<file path="src/rtl/chan_blk_pkg.sv">
// Block format shared by the channel-side writer and the block receiver:
// header signatures, field positions, receiver FSM states.
package chan_blk_pkg;

    localparam logic [1:0] SIG_SELF   = 2'b10;
    localparam logic [1:0] SIG_MASTER = 2'b11;

    localparam int SIG_HI    = 15;
    localparam int SIG_LO    = 14;
    localparam int NUM_HI    = 13;
    localparam int NUM_LO    = 8;
    localparam int LEN_HI    = 7;
    localparam int LEN_LO    = 0;
    localparam int TRIG_FLAG = 15;
    localparam int TRIG_HI   = 14;
    localparam int SMP_HI    = 11;
    localparam int DERR_HI   = 15;
    localparam int DERR_LO   = 12;

    typedef enum logic [2:0] {
        IDLE,
        HDR,
        TRIG,
        DATA,
        GAP
    } state_t;

    typedef struct packed {
        logic       master;
        logic [5:0] num;
        logic [7:0] len;
    } hdr_t;

    function automatic logic hdr_ok(logic [15:0] w, int maxlen);
        logic [1:0] sig;
        sig = w[SIG_HI:SIG_LO];
        return ((sig == SIG_SELF) || (sig == SIG_MASTER))
            && (int'(w[LEN_HI:LEN_LO]) <= maxlen);
    endfunction

endpackage

</file>
<file path="src/rtl/chan_block_rx_if.sv">
// Block FIFO readout link: source presents req/din, receiver pulses ack.
interface chan_block_rx_if;

    logic        req;
    logic [15:0] din;
    logic        ack;

    modport master (output req, output din, input ack);
    modport slave  (input req, input din, output ack);

endinterface

</file>
<file path="src/rtl/blkrx_stats.sv">
// Saturating block/self/error event counters for the block receiver.
module blkrx_stats (
    input  logic        clk,
    input  logic        rst_n,
    input  logic        clr,
    input  logic        inc_blk,
    input  logic        inc_self,
    input  logic        inc_err,
    output logic [15:0] stat_blk,
    output logic [15:0] stat_self,
    output logic [15:0] stat_err
);

    function automatic logic [15:0] sat_inc(logic [15:0] v, logic inc);
        return (inc && (v != 16'hFFFF)) ? v + 16'd1 : v;
    endfunction

    // Clear takes priority over any increment in the same cycle
    always_ff @(posedge clk) begin
        if (!rst_n || clr) begin
            stat_blk  <= '0;
            stat_self <= '0;
            stat_err  <= '0;
        end else begin
            stat_blk  <= sat_inc(stat_blk, inc_blk);
            stat_self <= sat_inc(stat_self, inc_self);
            stat_err  <= sat_inc(stat_err, inc_err);
        end
    end

endmodule

</file>
<file path="src/rtl/chan_block_rx.sv">
// Channel block receiver: parses self/master trigger blocks from the FIFO.
// Define BLKRX_STATS_EN to add the stat_* event counters.
import chan_blk_pkg::*;

module chan_block_rx #(
    parameter int ACK_GAP = 2,
    parameter int MAXLEN  = 255
) (
    input  logic          clk,
    input  logic          rst_n,
    chan_block_rx_if.slave src,
    output logic          hdr_valid,
    output logic          hdr_master,
    output logic [5:0]    hdr_num,
    output logic [7:0]    hdr_len,
    output logic [14:0]   hdr_trig,
    output logic          smp_valid,
    output logic [11:0]   smp_data,
    output logic          blk_done,
    output logic          hdr_err,
    output logic          trig_err,
    output logic          data_err,
    output logic          busy
`ifdef BLKRX_STATS_EN
    ,
    input  logic          stat_clr,
    output logic [15:0]   stat_blk,
    output logic [15:0]   stat_self,
    output logic [15:0]   stat_err
`endif
);

    localparam int GW = (ACK_GAP < 2) ? 1 : $clog2(ACK_GAP);
    localparam logic [GW-1:0] GAP_LAST = GW'(ACK_GAP - 1);

    state_t        state;
    state_t        state_n;
    state_t        pend;
    state_t        pend_n;
    logic [GW-1:0] gap_cnt;
    logic [7:0]    rem;
    logic          in_blk;

    logic [15:0] din;
    hdr_t        din_h;
    logic        hdr_good;
    logic        gap_last;
    logic        last;

    logic ack_c;
    logic hdr_ld;
    logic trig_ld;
    logic hdr_valid_d;
    logic blk_done_d;
    logic hdr_err_d;
    logic trig_err_d;
    logic smp_valid_d;
    logic data_err_d;

    assign din      = src.din;
    assign din_h    = '{master: (din[SIG_HI:SIG_LO] == SIG_MASTER),
                        num:    din[NUM_HI:NUM_LO],
                        len:    din[LEN_HI:LEN_LO]};
    assign hdr_good = hdr_ok(din, MAXLEN);
    assign gap_last = (gap_cnt == GAP_LAST);
    assign last     = (rem == 8'd1);

    always_ff @(posedge clk) begin
        if (!rst_n) begin
            state <= IDLE;
            pend  <= IDLE;
        end else begin
            state <= state_n;
            pend  <= pend_n;
        end
    end

    // Every acked word is followed by GAP so the next din is settled
    always_comb begin
        state_n = state;
        pend_n  = pend;
        unique case (state)
            IDLE: if (src.req) state_n = HDR;
            HDR: begin
                state_n = GAP;
                if (!hdr_good)
                    pend_n = IDLE;
                else if (din_h.master)
                    pend_n = TRIG;
                else if (din_h.len == 8'd0)
                    pend_n = IDLE;
                else
                    pend_n = DATA;
            end
            TRIG: begin
                state_n = GAP;
                pend_n  = (hdr_len == 8'd0) ? IDLE : DATA;
            end
            DATA: begin
                state_n = GAP;
                pend_n  = last ? IDLE : DATA;
            end
            GAP: if (gap_last) state_n = pend;
            default: state_n = IDLE;
        endcase
    end

    always_comb begin
        ack_c       = 1'b0;
        hdr_ld      = 1'b0;
        trig_ld     = 1'b0;
        hdr_valid_d = 1'b0;
        blk_done_d  = 1'b0;
        hdr_err_d   = 1'b0;
        trig_err_d  = 1'b0;
        smp_valid_d = 1'b0;
        data_err_d  = 1'b0;
        unique case (state)
            HDR: begin
                ack_c = 1'b1;
                if (hdr_good) begin
                    hdr_ld      = 1'b1;
                    hdr_valid_d = !din_h.master;
                    blk_done_d  = !din_h.master
                               && (din_h.len == 8'd0);
                end else begin
                    hdr_err_d = 1'b1;
                end
            end
            TRIG: begin
                ack_c       = 1'b1;
                trig_ld     = 1'b1;
                hdr_valid_d = 1'b1;
                trig_err_d  = !din[TRIG_FLAG];
                blk_done_d  = (hdr_len == 8'd0);
            end
            DATA: begin
                ack_c       = 1'b1;
                smp_valid_d = 1'b1;
                data_err_d  = |din[DERR_HI:DERR_LO];
                blk_done_d  = last;
            end
            default: ;
        endcase
    end

    // No word is consumed while reset is held
    assign src.ack = ack_c & rst_n;
    assign busy    = (state == HDR) | in_blk | blk_done;

    always_ff @(posedge clk) begin
        if (!rst_n) begin
            hdr_valid  <= 1'b0;
            hdr_master <= 1'b0;
            hdr_num    <= '0;
            hdr_len    <= '0;
            hdr_trig   <= '0;
            smp_valid  <= 1'b0;
            smp_data   <= '0;
            blk_done   <= 1'b0;
            hdr_err    <= 1'b0;
            trig_err   <= 1'b0;
            data_err   <= 1'b0;
            gap_cnt    <= '0;
            rem        <= '0;
            in_blk     <= 1'b0;
        end else begin
            hdr_valid <= hdr_valid_d;
            smp_valid <= smp_valid_d;
            blk_done  <= blk_done_d;
            hdr_err   <= hdr_err_d;
            trig_err  <= trig_err_d;
            data_err  <= data_err_d;
            if (smp_valid_d)
                smp_data <= din[SMP_HI:0];
            if (hdr_ld) begin
                hdr_master <= din_h.master;
                hdr_num    <= din_h.num;
                hdr_len    <= din_h.len;
                hdr_trig   <= '0;
            end
            if (trig_ld)
                hdr_trig <= din[TRIG_HI:0];
            if ((state == GAP) && !gap_last)
                gap_cnt <= gap_cnt + GW'(1);
            else
                gap_cnt <= '0;
            if (hdr_ld)
                rem <= din_h.len;
            else if (smp_valid_d)
                rem <= rem - 8'd1;
            if (blk_done_d)
                in_blk <= 1'b0;
            else if (hdr_ld)
                in_blk <= 1'b1;
        end
    end

`ifdef BLKRX_STATS_EN
    blkrx_stats u_stats (
        .clk      (clk),
        .rst_n    (rst_n),
        .clr      (stat_clr),
        .inc_blk  (blk_done),
        .inc_self (blk_done & ~hdr_master),
        .inc_err  (hdr_err | trig_err | data_err),
        .stat_blk (stat_blk),
        .stat_self(stat_self),
        .stat_err (stat_err)
    );
`endif

endmodule

</file>
<file path="src/flat_wrapper.sv">
// flat-port wrapper written by rule: the top's interface ports become plain ports
module chan_block_rx_flat 
#(
    parameter int ACK_GAP = 2,
    parameter int MAXLEN  = 255
)
  (clk, rst_n, hdr_valid, hdr_master, hdr_num, hdr_len, hdr_trig, smp_valid, smp_data, blk_done, hdr_err, trig_err, data_err, busy, src_req, src_din, src_ack);
  chan_block_rx_if src_i ();
  input  logic clk;
  input  logic rst_n;
  output logic hdr_valid;
  output logic hdr_master;
  output logic [5:0] hdr_num;
  output logic [7:0] hdr_len;
  output logic [14:0] hdr_trig;
  output logic smp_valid;
  output logic [11:0] smp_data;
  output logic blk_done;
  output logic hdr_err;
  output logic trig_err;
  output logic data_err;
  output logic busy;
  input wire logic [$bits(src_i.req)-1:0] src_req;
  input wire logic [$bits(src_i.din)-1:0] src_din;
  output wire logic [$bits(src_i.ack)-1:0] src_ack;
  assign src_i.req = src_req;
  assign src_i.din = src_din;
  assign src_ack = src_i.ack;
  chan_block_rx #(.ACK_GAP(ACK_GAP), .MAXLEN(MAXLEN)) u_core (.clk(clk), .rst_n(rst_n), .src(src_i), .hdr_valid(hdr_valid), .hdr_master(hdr_master), .hdr_num(hdr_num), .hdr_len(hdr_len), .hdr_trig(hdr_trig), .smp_valid(smp_valid), .smp_data(smp_data), .blk_done(blk_done), .hdr_err(hdr_err), .trig_err(trig_err), .data_err(data_err), .busy(busy));
endmodule
</file>
<file path="config.mk">
export PLATFORM = asap7
export DESIGN_NAME = chan_block_rx_flat
export DESIGN_NICKNAME = d
export VERILOG_FILES = /design/src/rtl/chan_blk_pkg.sv /design/src/rtl/chan_block_rx_if.sv /design/src/rtl/blkrx_stats.sv /design/src/rtl/chan_block_rx.sv /design/src/flat_wrapper.sv
export SDC_FILE = /design/constraint.sdc
export NUM_CORES = 1
export LEC_CHECK = 0
export BUFFER_PORTS_ARGS = -buffer_cell BUFx2_ASAP7_75t_R
export CORE_MARGIN = 0.5
export CORE_UTILIZATION = 60
export CORNER = TC
export CTS_BUF_LIST = BUFx4_ASAP7_75t_R
export DETAILED_ROUTE_END_ITERATION = 7
export PLACE_DENSITY = 0.88
export SLEW_MARGIN = 40
export SYNTH_ARGS = -nofsm -noshare
export SYNTH_HDL_FRONTEND = slang
export SYNTH_SLANG_ARGS = --single-unit
</file>
<file path="constraint.sdc">
# times in ps, capacitances in fF
create_clock -name clk -period 480 [get_ports clk]
set_input_delay 96 -clock clk [delete_from_list [all_inputs] [get_ports clk]]
set_output_delay 96 -clock clk [all_outputs]
set_load 5 [all_outputs]
</file>
==> metrics.md, run 1 <==
| Metric | Value |
|---|---|
| Final core utilization | `73.4%` |
| Post-route antenna net violation count | `0` |
| IO buf count | `68` |
| Lkg Pwr | `45.0 nW` |
| M4 routed WL | `83 um` |
| Max FO, Critical Path | `12` |
| DR top layer | `M5` |
| Post-Syn Nets | `319` |
| Clk sinks | `63` |
| Detailed placement HPWL | `522 um` |
| Worst endpoint required time | `384 ps` |
| Worst Setup SP | `u_core.state[2]$_SDFFE_PN0P_` |
| Tightest Pin Transition | `142 ps` |
| Commonest non-fill, non-tap cell in the layout | `BUFx2` |
| DR pass1 iterations | `4` |
| CTS Root Cell | `BUFx4` |
| Post-CTS Setup Bufs | `0` |
| # hold bufs at CTS | `0` |
| CP endpoint | `src_ack` |
| Worst-path clk slew | `22 ps` |
| Largest net degree at the start of global routing | `59` |
| Total track usage | `11.0%` |
| Reg2reg setup slack | `136 ps` |
| Via count | `2,970` |
| WS Path Type | `flip-flop to output port` |
| Fin crit share | `78.7%` |
| Fillers | `318` |
| Seq pwr share | `54.9%` |
| Hold Fails Final Rpt | `0` |
| CTS Buf Count | `9` |
| Post-route clock skew | `3.81 ps` |
| First-pass GRT wire length | `1.19 mm` |
| Most frequent cells in the layout | `68 x BUFx2, 63 x DFFHQNx1, 55 x INVx1, 28 x OA211x2` |
| TNS Setup | `0 ps` |
| Post-CTS sizing | `0` |
| Sw Share | `26.7%` |
| Area Growth Syn to Fin | `16.4%` |
| Fraction of layout cells with a size suffix above 1 | `43.6%` |
| Wl on M2 | `274 um` |
| Fin crit period | `378 ps` |
| Slew HR | `55.6%` |
| PwrDens | `6590 mW/mm2` |
| Reg-to-Reg End | `u_core.hdr_trig[6]$_SDFFE_PN0P_` |
| GRT overflow | `0` |
| DR vias/cell | `7.02` |
| Max Freq | `2.65 GHz` |
| R2r startpoint | `u_core.state[1]$_SDFFE_PN0P_` |
| Routed wl M3 | `354 um` |
| Setup Viol. Count Final | `0` |
| Critical path endpoint category | `output port` |
| Netlist Area Pre-Place | `39.7 um2` |
| Starting Density | `63.0%` |
| Post-DR wirelength/cell | `1.76 um` |
| # diodes | `0` |
| Die area | `83.4 um2` |
| Post-synth cell types | `32` |
| Net switching power | `0.0813 mW` |
| Clock power frac | `32.7%` |
| Fin nets | `379` |
| Critical path launch point type | `flip-flop` |
| Avg Inst Size Synth | `0.132 um2` |
| DRC viols | `0` |
| Top cells by area, synth | `DFFHQNx1 46%, OA211x2 8.2%, INVx1 6.1%` |
| Die Height | `9.14 um` |
| Final WL | `744 um` |
| Synth area leader | `DFFHQNx1` |
| H-tree depth | `3` |
| Sequential cell area | `18.4 um2` |
| Vias in the first global route | `2,640` |
| Core Region | `63.0 um2` |
| Max rail drop VDD | `1.76 mV` |
| RSZ-0062 raised after global routing | `false` |
| Yosys warnings | `1` |
| Core Rows | `29` |
| Gpl congestion | `0.545` |
| #FFs+latches synth | `63` |
| Mapped Cells | `300` |
| Chip width | `9.14 um` |
| Worst EP arrival | `282 ps` |
| Internal power | `0.224 mW` |
| CTS tree | `built` |
| Top-area cell type share of the netlist area | `46.3%` |
| Clk buf depth | `2` |
| Status | `finished, final reports clean` |
| Ports | `69` |
| Skew-Pair Late Insertion Delay | `61 ps` |
| Register area share after synthesis | `46.3%` |
| Slew Limit Fails | `0` |
| R2R depth | `4` |
| Multi-input logic area | `16.8 um2` |
| First DRT Iteration DRCs | `138` |
| Combinational fraction of design power | `12.5%` |
| HP Class | `input port to flip-flop` |
| Max cap viols | `0` |
cell type report:
class / count / area share, %
inverter: 59 / 5.77
sequential: 63 / 39.7
timing repair buffer: 71 / 11.5
tap: 58 / 3.66
clock buffer: 11 / 2.43
clock inverter: 5 / 0.694
multi-input combinational: 156 / 36.3
power by group through the flow:
stage | clock network, mW | logic, mW | registers, mW
finish | 0.0996 | 0.0381 | 0.167
global route | 0.104 | 0.0394 | 0.168
CTS | 0.0994 | 0.0379 | 0.167
detailed placement | 0 | 0.0378 | 0.174
global placement | 0 | 0.0374 | 0.174
floorplan | 0 | 0.0314 | 0.172
worst min-delay path by stage:
stage	endpoint	slack (ps)	depth (start not counted)	from
after floorplan	u_core.in_blk$_SDFFE_PP0P_	56	1	u_core.in_blk$_SDFFE_PP0P_
after global placement	u_core.in_blk$_SDFFE_PP0P_	59	1	u_core.in_blk$_SDFFE_PP0P_
after detailed placement	u_core.in_blk$_SDFFE_PP0P_	61	1	u_core.in_blk$_SDFFE_PP0P_
after CTS	u_core.hdr_trig[8]$_SDFFE_PN0P_	59	2	src_din[8]
after global routing	u_core.hdr_trig[8]$_SDFFE_PN0P_	57	2	src_din[8]
final	u_core.hdr_trig[8]$_SDFFE_PN0P_	59	2	src_din[8]
synthesized netlist by cell type:
library cell / instances
AND2x2: 7
AND3x1: 7
AND4x1: 7
AND4x2: 1
AND5x1: 5
AO211x2: 2
AO21x1: 7
AO221x1: 2
AO222x2: 2
AO22x1: 1
AO32x1: 18
AOI211x1: 2
AOI21x1: 6
BUFx2: 17
BUFx3: 1
BUFx6f: 4
DFFHQNx1: 63
INVx1: 55
INVx2: 2
INVx3: 2
NAND2x1: 14
NAND3x1: 1
NOR2x1: 4
NOR3x1: 1
OA211x2: 28
OA21x2: 8
OAI22x1: 1
OR2x2: 18
OR3x1: 5
OR4x1: 7
OR4x2: 1
XNOR2x2: 1
flip-flops by register name, indices dropped and copies added, names as in the netlist, 2 cells and up:
signal	flops
u_core.state	3
u_core.hdr_len	8
u_core.hdr_trig	15
u_core.pend	2
u_core.rem	8
u_core.smp_data	12
u_core.hdr_num	6
metrics by stage:
step	power [mW]	area, um2	instances	worst slack (ps)	hold WS [ps]
after global routing	0.311	46.2	423	92.1	56.9
after floorplan	0.204	39.7	300	208	56.4
after CTS	0.305	46.0	421	103	59.3
after global placement	0.211	44.5	405	153	58.6
after detailed placement	0.211	44.5	405	144	60.7
final	0.305	46.2	423	102	59.3
metal layers:
| metal | vias up | GRT usage, % |
|---|---|---|
| M7 | - | 0 |
| M2 | 1529 | 26.1 |
| M6 | 0 | 0 |
| M3 | 235 | 19.7 |
| M5 | 0 | 5.16 |
| M4 | 46 | 3.21 |
| M1 | 1160 | - |
kinds of logic (layout without fill, tap and decap cells):
family                    after synthesis  count (layout)  synth area share (%)
DFF                                    63              63                  46.3
xor gates and xnor gates                1               1                 0.404
and+or+nand+nor                        78              78                  18.6
buffers and inverters                  81             146                  11.5
AOI/OAI and AO/OA                      77              77                  23.2
critical path, cell delays in order (launching register included):
cell,delay (ps)
DFFHQNx1,89
INVx2,37
AO21x1,45
NOR2x1,19
BUFx2,31
Note: power is estimated with default switching activity, not from simulation.
==> inputs of run 2 (changes only) <==
--- a/config.mk
+++ b/config.mk
@@ -7,11 +7,11 @@
 export LEC_CHECK = 0
 export BUFFER_PORTS_ARGS = -buffer_cell BUFx2_ASAP7_75t_R
 export CORE_MARGIN = 0.5
-export CORE_UTILIZATION = 60
+export CORE_UTILIZATION = 51
 export CORNER = TC
 export CTS_BUF_LIST = BUFx4_ASAP7_75t_R
 export DETAILED_ROUTE_END_ITERATION = 7
-export PLACE_DENSITY = 0.88
+export PLACE_DENSITY = 0.8
 export SLEW_MARGIN = 40
 export SYNTH_ARGS = -nofsm -noshare
 export SYNTH_HDL_FRONTEND = slang
==> constraint.sdc (replaced) <==
# times in ps, capacitances in fF
create_clock -name clk -period 313 [get_ports clk]
set_input_delay 62.6 -clock clk [delete_from_list [all_inputs] [get_ports clk]]
set_output_delay 62.6 -clock clk [all_outputs]
set_load 5 [all_outputs]
==> run 2 against run 1 <==
Compared with the run above: sequential share of layout area fell by 0.73 points; worst hold slack got worse by 34 ps; routed wire length rose by 1.1%; die area rose by 16%; critical path type unchanged; largest power group unchanged.
==> metrics.md, run 2 (synthesized netlist as in run 1, its figures left out) <==
| Metric | Value |
|---|---|
| Fraction of layout cells with a size suffix above 1 | `45.3%` |
| Placed cells | `417` |
| Status | `finished, final reports clean` |
| Worst-path clk slew | `23 ps` |
| Largest net degree at the start of global routing | `40` |
| Detailed placement HPWL | `543 um` |
| Tightest Pin Transition | `90.6 ps` |
| Fin nets | `387` |
| CTS tree | `built` |
| Wl on M2 | `278 um` |
| Clk buf depth | `2` |
| Ports | `69` |
| IO buf count | `68` |
| WS Path Type | `flip-flop to output port` |
| GRT overflow | `0` |
| Worst EP arrival | `240 ps` |
| Core Region | `75.6 um2` |
| Leading registers by flop count | `u_core.hdr_trig x15, u_core.smp_data x12` |
| Gpl congestion | `0.559` |
| Clk sinks | `63` |
| Max rail drop VDD | `3.06 mV` |
| Critical path endpoint category | `output port` |
| Buf/Inv on CP | `2` |
| Hold Fails Final Rpt | `0` |
| Via count | `2,965` |
| Final core utilization | `62.4%` |
| Delay-heaviest family, CP | `flip-flops` |
| Slew HR | `71.7%` |
| Post-route antenna net violation count | `0` |
| Critical Path, Cell by Cell | `INVx2 -> AND3x1 -> OR3x1 -> BUFx2` |
| CTS Root Cell | `BUFx4` |
| Total chip power | `0.472 mW` |
| TNS Setup | `0 ps` |
| RSZ-0062 raised after global routing | `false` |
| CP peak stage delay | `75 ps` |
| Fin crit share | `96.6%` |
| Setup Viol. Count Final | `0` |
| Fin crit period | `302 ps` |
| Die area | `96.5 um2` |
| Most frequent cells in the layout | `69 x BUFx2, 62 x DFFHQNx1, 55 x INVx1, 28 x OA211x2` |
| Max FFs per register | `15` |
| # diodes | `0` |
| Area Growth Syn to Fin | `18.7%` |
| Slowest cell on crit path | `DFFHQNx2` |
| Max FO, Critical Path | `7` |
| DR pass1 iterations | `4` |
| PwrDens | `10,000 mW/mm2` |
| Die Height | `9.82 um` |
| Chip width | `9.82 um` |
| H-tree depth | `3` |
| CTS Buf Count | `9` |
| Core Rows | `32` |
| First-pass GRT wire length | `1.20 mm` |
| Post-route clock skew | `3.83 ps` |
| Routed wl M3 | `364 um` |
| Critical path launch point type | `flip-flop` |
| Max Freq | `3.31 GHz` |
| Total track usage | `9.64%` |
| Final WL | `752 um` |
| DRC viols | `0` |
| # hold bufs at CTS | `0` |
| Lkg Pwr | `46.2 nW` |
| Non-Filler Instances | `437` |
| Biggest register | `u_core.hdr_trig` |
| DR vias/cell | `6.78` |
| Post-DR wirelength/cell | `1.72 um` |
| Worst endpoint required time | `250 ps` |
| HP Class | `input port to flip-flop` |
| M4 routed WL | `80 um` |
| Vias in the first global route | `2,683` |
| Starting Density | `52.5%` |
| Slew Limit Fails | `0` |
| Commonest non-fill, non-tap cell in the layout | `BUFx2` |
| Skew-Pair Late Insertion Delay | `61 ps` |
| First DRT Iteration DRCs | `82` |
| Max cap viols | `0` |
-- run 2: changes by cell type in the layout (fill, tap and decap cells not counted), sizes merged --
cell and change:
INV +1, BUF +7
-- run 2: worst paths after layout --
check	depth (start not counted)	end	slack, ps	start
max	4	busy	11	u_core.state[0]$_SDFFE_PN0P_
min	2	u_core.hdr_trig[10]$_SDFFE_PN0P_	26	src_din[10]
max reg2reg	4	u_core.hdr_trig[6]$_SDFFE_PN0P_	17	u_core.state[0]$_SDFFE_PN0P_
min reg2reg	1	u_core.in_blk$_SDFFE_PP0P_	58	u_core.in_blk$_SDFFE_PP0P_
-- run 2: worst register-to-register path: cells and delay by family, from the launching register on --
kind,cells,stage delay [ps]
AND/OR/NAND/NOR,2,142
flip-flops,1,75
AO/OA/AOI/OAI,1,50
buffers and inverters,1,26
-- run 2: metal layers --
metal / vias to the layer above / share of wire (%) / track usage (%)
M6: 0 / 0 / 0
M4: 47 / 11 / 3.00
M5: 0 / 3.9 / 4.16
M1: 1176 / - / -
M2: 1533 / 37 / 21.9
M3: 209 / 48 / 18.3
M7: - / 0 / 0
-- run 2: where the power goes --
part / switching [mW] / total, mW / internal, mW
clock: 0.0894 / 0.154 / 0.0647
combinational: 0.0341 / 0.0622 / 0.0281
sequential: 0.00634 / 0.256 / 0.249
-- run 2: layout make-up --
type	instances	area, um2
Clock buffer	10	1.02
Clock inverter	6	0.452
Fill cell	435	28.4
Inverter	59	2.68
Multi-Input combinational cell	156	16.8
Sequential cell	63	18.4
Tap cell	64	1.87
Timing Repair Buffer	79	5.96
-- run 2: stage by stage --
stage	area [um2]	setup slack (ps)	hold slack [ps]
after floorplan	39.7	74.1	56.4
after detailed placement	45.3	13.1	58.5
after CTS	46.9	3.11	25.2
after global routing	47.2	2.44	23.2
after global placement	45.3	18.1	58.6
final	47.2	10.7	25.7
-- run 2: repair_timing --
| item | 4_1_cts | 5_1_grt |
|---|---|---|
| setup buffers | 1 | 3 |
| pin swaps | 0 | 0 |
| gates resized for setup | 1 | 2 |
| endpoints found under the setup margin | 2 | 2 |
==> inputs of run 3 (changes only) <==
--- a/config.mk
+++ b/config.mk
@@ -6,6 +6,7 @@
 export NUM_CORES = 1
 export LEC_CHECK = 0
 export BUFFER_PORTS_ARGS = -buffer_cell BUFx2_ASAP7_75t_R
+export CORE_ASPECT_RATIO = 0.8
 export CORE_MARGIN = 0.5
 export CORE_UTILIZATION = 51
 export CORNER = TC
==> run 3 against run 2 <==
Compared with the run above: sequential power about the same; sequential cell count unchanged; global-route usage increased by 0.65 points; worst hold slack got worse by 0.50 ps; die area increased by 0.12%; largest power group unchanged; cell count decreased by 2.3%; register-to-register slack improved by 9 ps; worst setup slack got worse by 2.6 ps; critical endpoint is now src_ack; critical path type unchanged; first-iteration DRC count decreased by 20%.
==> metrics.md, run 3 (synthesized netlist as in run 1, its figures left out) <==
| Metric | Value |
|---|---|
| Post-DR wirelength/cell | `1.81 um` |
| Via count | `2,992` |
| Worst endpoint required time | `250 ps` |
| Fraction of layout cells with a size suffix above 1 | `44.7%` |
| Reg-to-Reg End | `u_core.hdr_trig[6]$_SDFFE_PN0P_` |
| Placed Area | `45.0 um2` |
| Slew Limit Fails | `0` |
| Final core utilization | `61.0%` |
| First-pass GRT wire length | `1.27 mm` |
| Reg2reg setup slack | `25 ps` |
| R2R depth | `4` |
| Worst Setup SP | `u_core.state[0]$_SDFFE_PN0P_` |
| H-tree depth | `3` |
| Die area | `96.6 um2` |
| CTS Root Cell | `BUFx4` |
| IO buf count | `68` |
| Clk sinks | `63` |
| CTS Buf Count | `9` |
| Total chip power | `0.471 mW` |
| Routed wl M3 | `349 um` |
| Biggest register | `u_core.hdr_trig` |
| Setup WS post-layout | `8.10 ps` |
| HP Class | `input port to flip-flop` |
| Fin nets | `383` |
| Hold Fails Final Rpt | `0` |
| Die Height | `8.89 um` |
| First DRT Iteration DRCs | `66` |
| GRT overflow | `0` |
| WS Path Type | `flip-flop to output port` |
| Worst EP arrival | `242 ps` |
| Max cap viols | `0` |
| Chip width | `10.9 um` |
| Vias in the first global route | `2,725` |
| Worst hold margin | `25.2 ps` |
| RSZ-0062 raised after global routing | `false` |
| Detailed placement HPWL | `542 um` |
| DR vias/cell | `7.01` |
| Gpl congestion | `0.559` |
| Final WL | `771 um` |
| M4 routed WL | `97 um` |
| Final instance area | `46.7 um2` |
| DRC viols | `0` |
| Tightest Pin Transition | `91.0 ps` |
| CTS tree | `built` |
| Non-Filler Instances | `427` |
| DR pass1 iterations | `4` |
| Worst-path clk slew | `22 ps` |
| CP endpoint | `src_ack` |
| Area Growth Syn to Fin | `17.5%` |
| Placed cells | `409` |
| Post-route clock skew | `3.48 ps` |
| Max Freq | `3.28 GHz` |
| Clk buf depth | `2` |
| Fin crit period | `305 ps` |
| Status | `finished, final reports clean` |
| Critical path endpoint category | `output port` |
| Fin crit share | `97.4%` |
| Critical path launch point type | `flip-flop` |
| Starting Density | `51.9%` |
| # diodes | `0` |
| Slew HR | `71.6%` |
| TNS Setup | `0 ps` |
| PwrDens | `10,100 mW/mm2` |
| Post-place setup slack | `26.1 ps` |
| Skew-Pair Late Insertion Delay | `62 ps` |
| Most frequent cells in the layout | `68 x BUFx2, 62 x DFFHQNx1, 55 x INVx1, 28 x OA211x2` |
| Core Rows | `29` |
| Leading registers by flop count | `u_core.hdr_trig x15, u_core.smp_data x12` |
| R2r startpoint | `u_core.state[2]$_SDFFE_PN0P_` |
| Max rail drop VDD | `2.98 mV` |
| Setup Viol. Count Final | `0` |
| Total track usage | `10.3%` |
| Ports | `69` |
| Largest net degree at the start of global routing | `59` |
| Max FO, Critical Path | `13` |
| Max FFs per register | `15` |
| Core Region | `76.5 um2` |
| Post-route antenna net violation count | `0` |
| Wl on M2 | `296 um` |
| Commonest non-fill, non-tap cell in the layout | `BUFx2` |
| Lkg Pwr | `45.8 nW` |
run 3: cell type report:
cell class	instances	area [um2]
Fill cell	401	29.8
Clock buffer	10	1.02
Sequential cell	63	18.4
Timing Repair Buffer	75	5.69
Multi-Input combinational cell	156	16.8
Tap cell	58	1.69
Clock inverter	6	0.452
Inverter	59	2.67
run 3: worst min path at each step:
stage               cells past startpoint  slack [ps]                        from                          endpoint
CTS                                     2          24                  src_din[9]   u_core.hdr_trig[9]$_SDFFE_PN0P_
global route                            2          22                 src_din[13]  u_core.hdr_trig[13]$_SDFFE_PN0P_
floorplan                               1          56  u_core.in_blk$_SDFFE_PP0P_        u_core.in_blk$_SDFFE_PP0P_
finish                                  2          25                  src_din[9]   u_core.hdr_trig[9]$_SDFFE_PN0P_
detailed placement                      1          59  u_core.in_blk$_SDFFE_PP0P_        u_core.in_blk$_SDFFE_PP0P_
global placement                        1          59  u_core.in_blk$_SDFFE_PP0P_        u_core.in_blk$_SDFFE_PP0P_
run 3: per-layer routing:
metal | track usage [%] | vias to the layer above | share of wire (%)
M3 | 18.6 | 234 | 45
M1 | - | 1168 | -
M6 | 0 | 0 | 0
M7 | 0 | - | 0
M4 | 5.41 | 43 | 13
M2 | 23.1 | 1547 | 38
M5 | 3.43 | 0 | 3.4
run 3: critical path: stages (launching register included):
cell and delay [ps]:
DFFHQNx1 66, BUFx6f 31, AO21x2 35, NOR2x1 15, BUFx2 31
run 3: power by group:
group | internal, mW | switching [mW]
clock | 0.0644 | 0.0894
combinational | 0.0272 | 0.0345
sequential | 0.249 | 0.00573
run 3: timing repair:
| action | in CTS | in global routing |
|---|---|---|
| endpoints found under the setup margin | 1 | 1 |
| setup buffers | 2 | 0 |
| cloned | 0 | 0 |
| hold buffers | 0 | 0 |
| resized for setup | 2 | 2 |
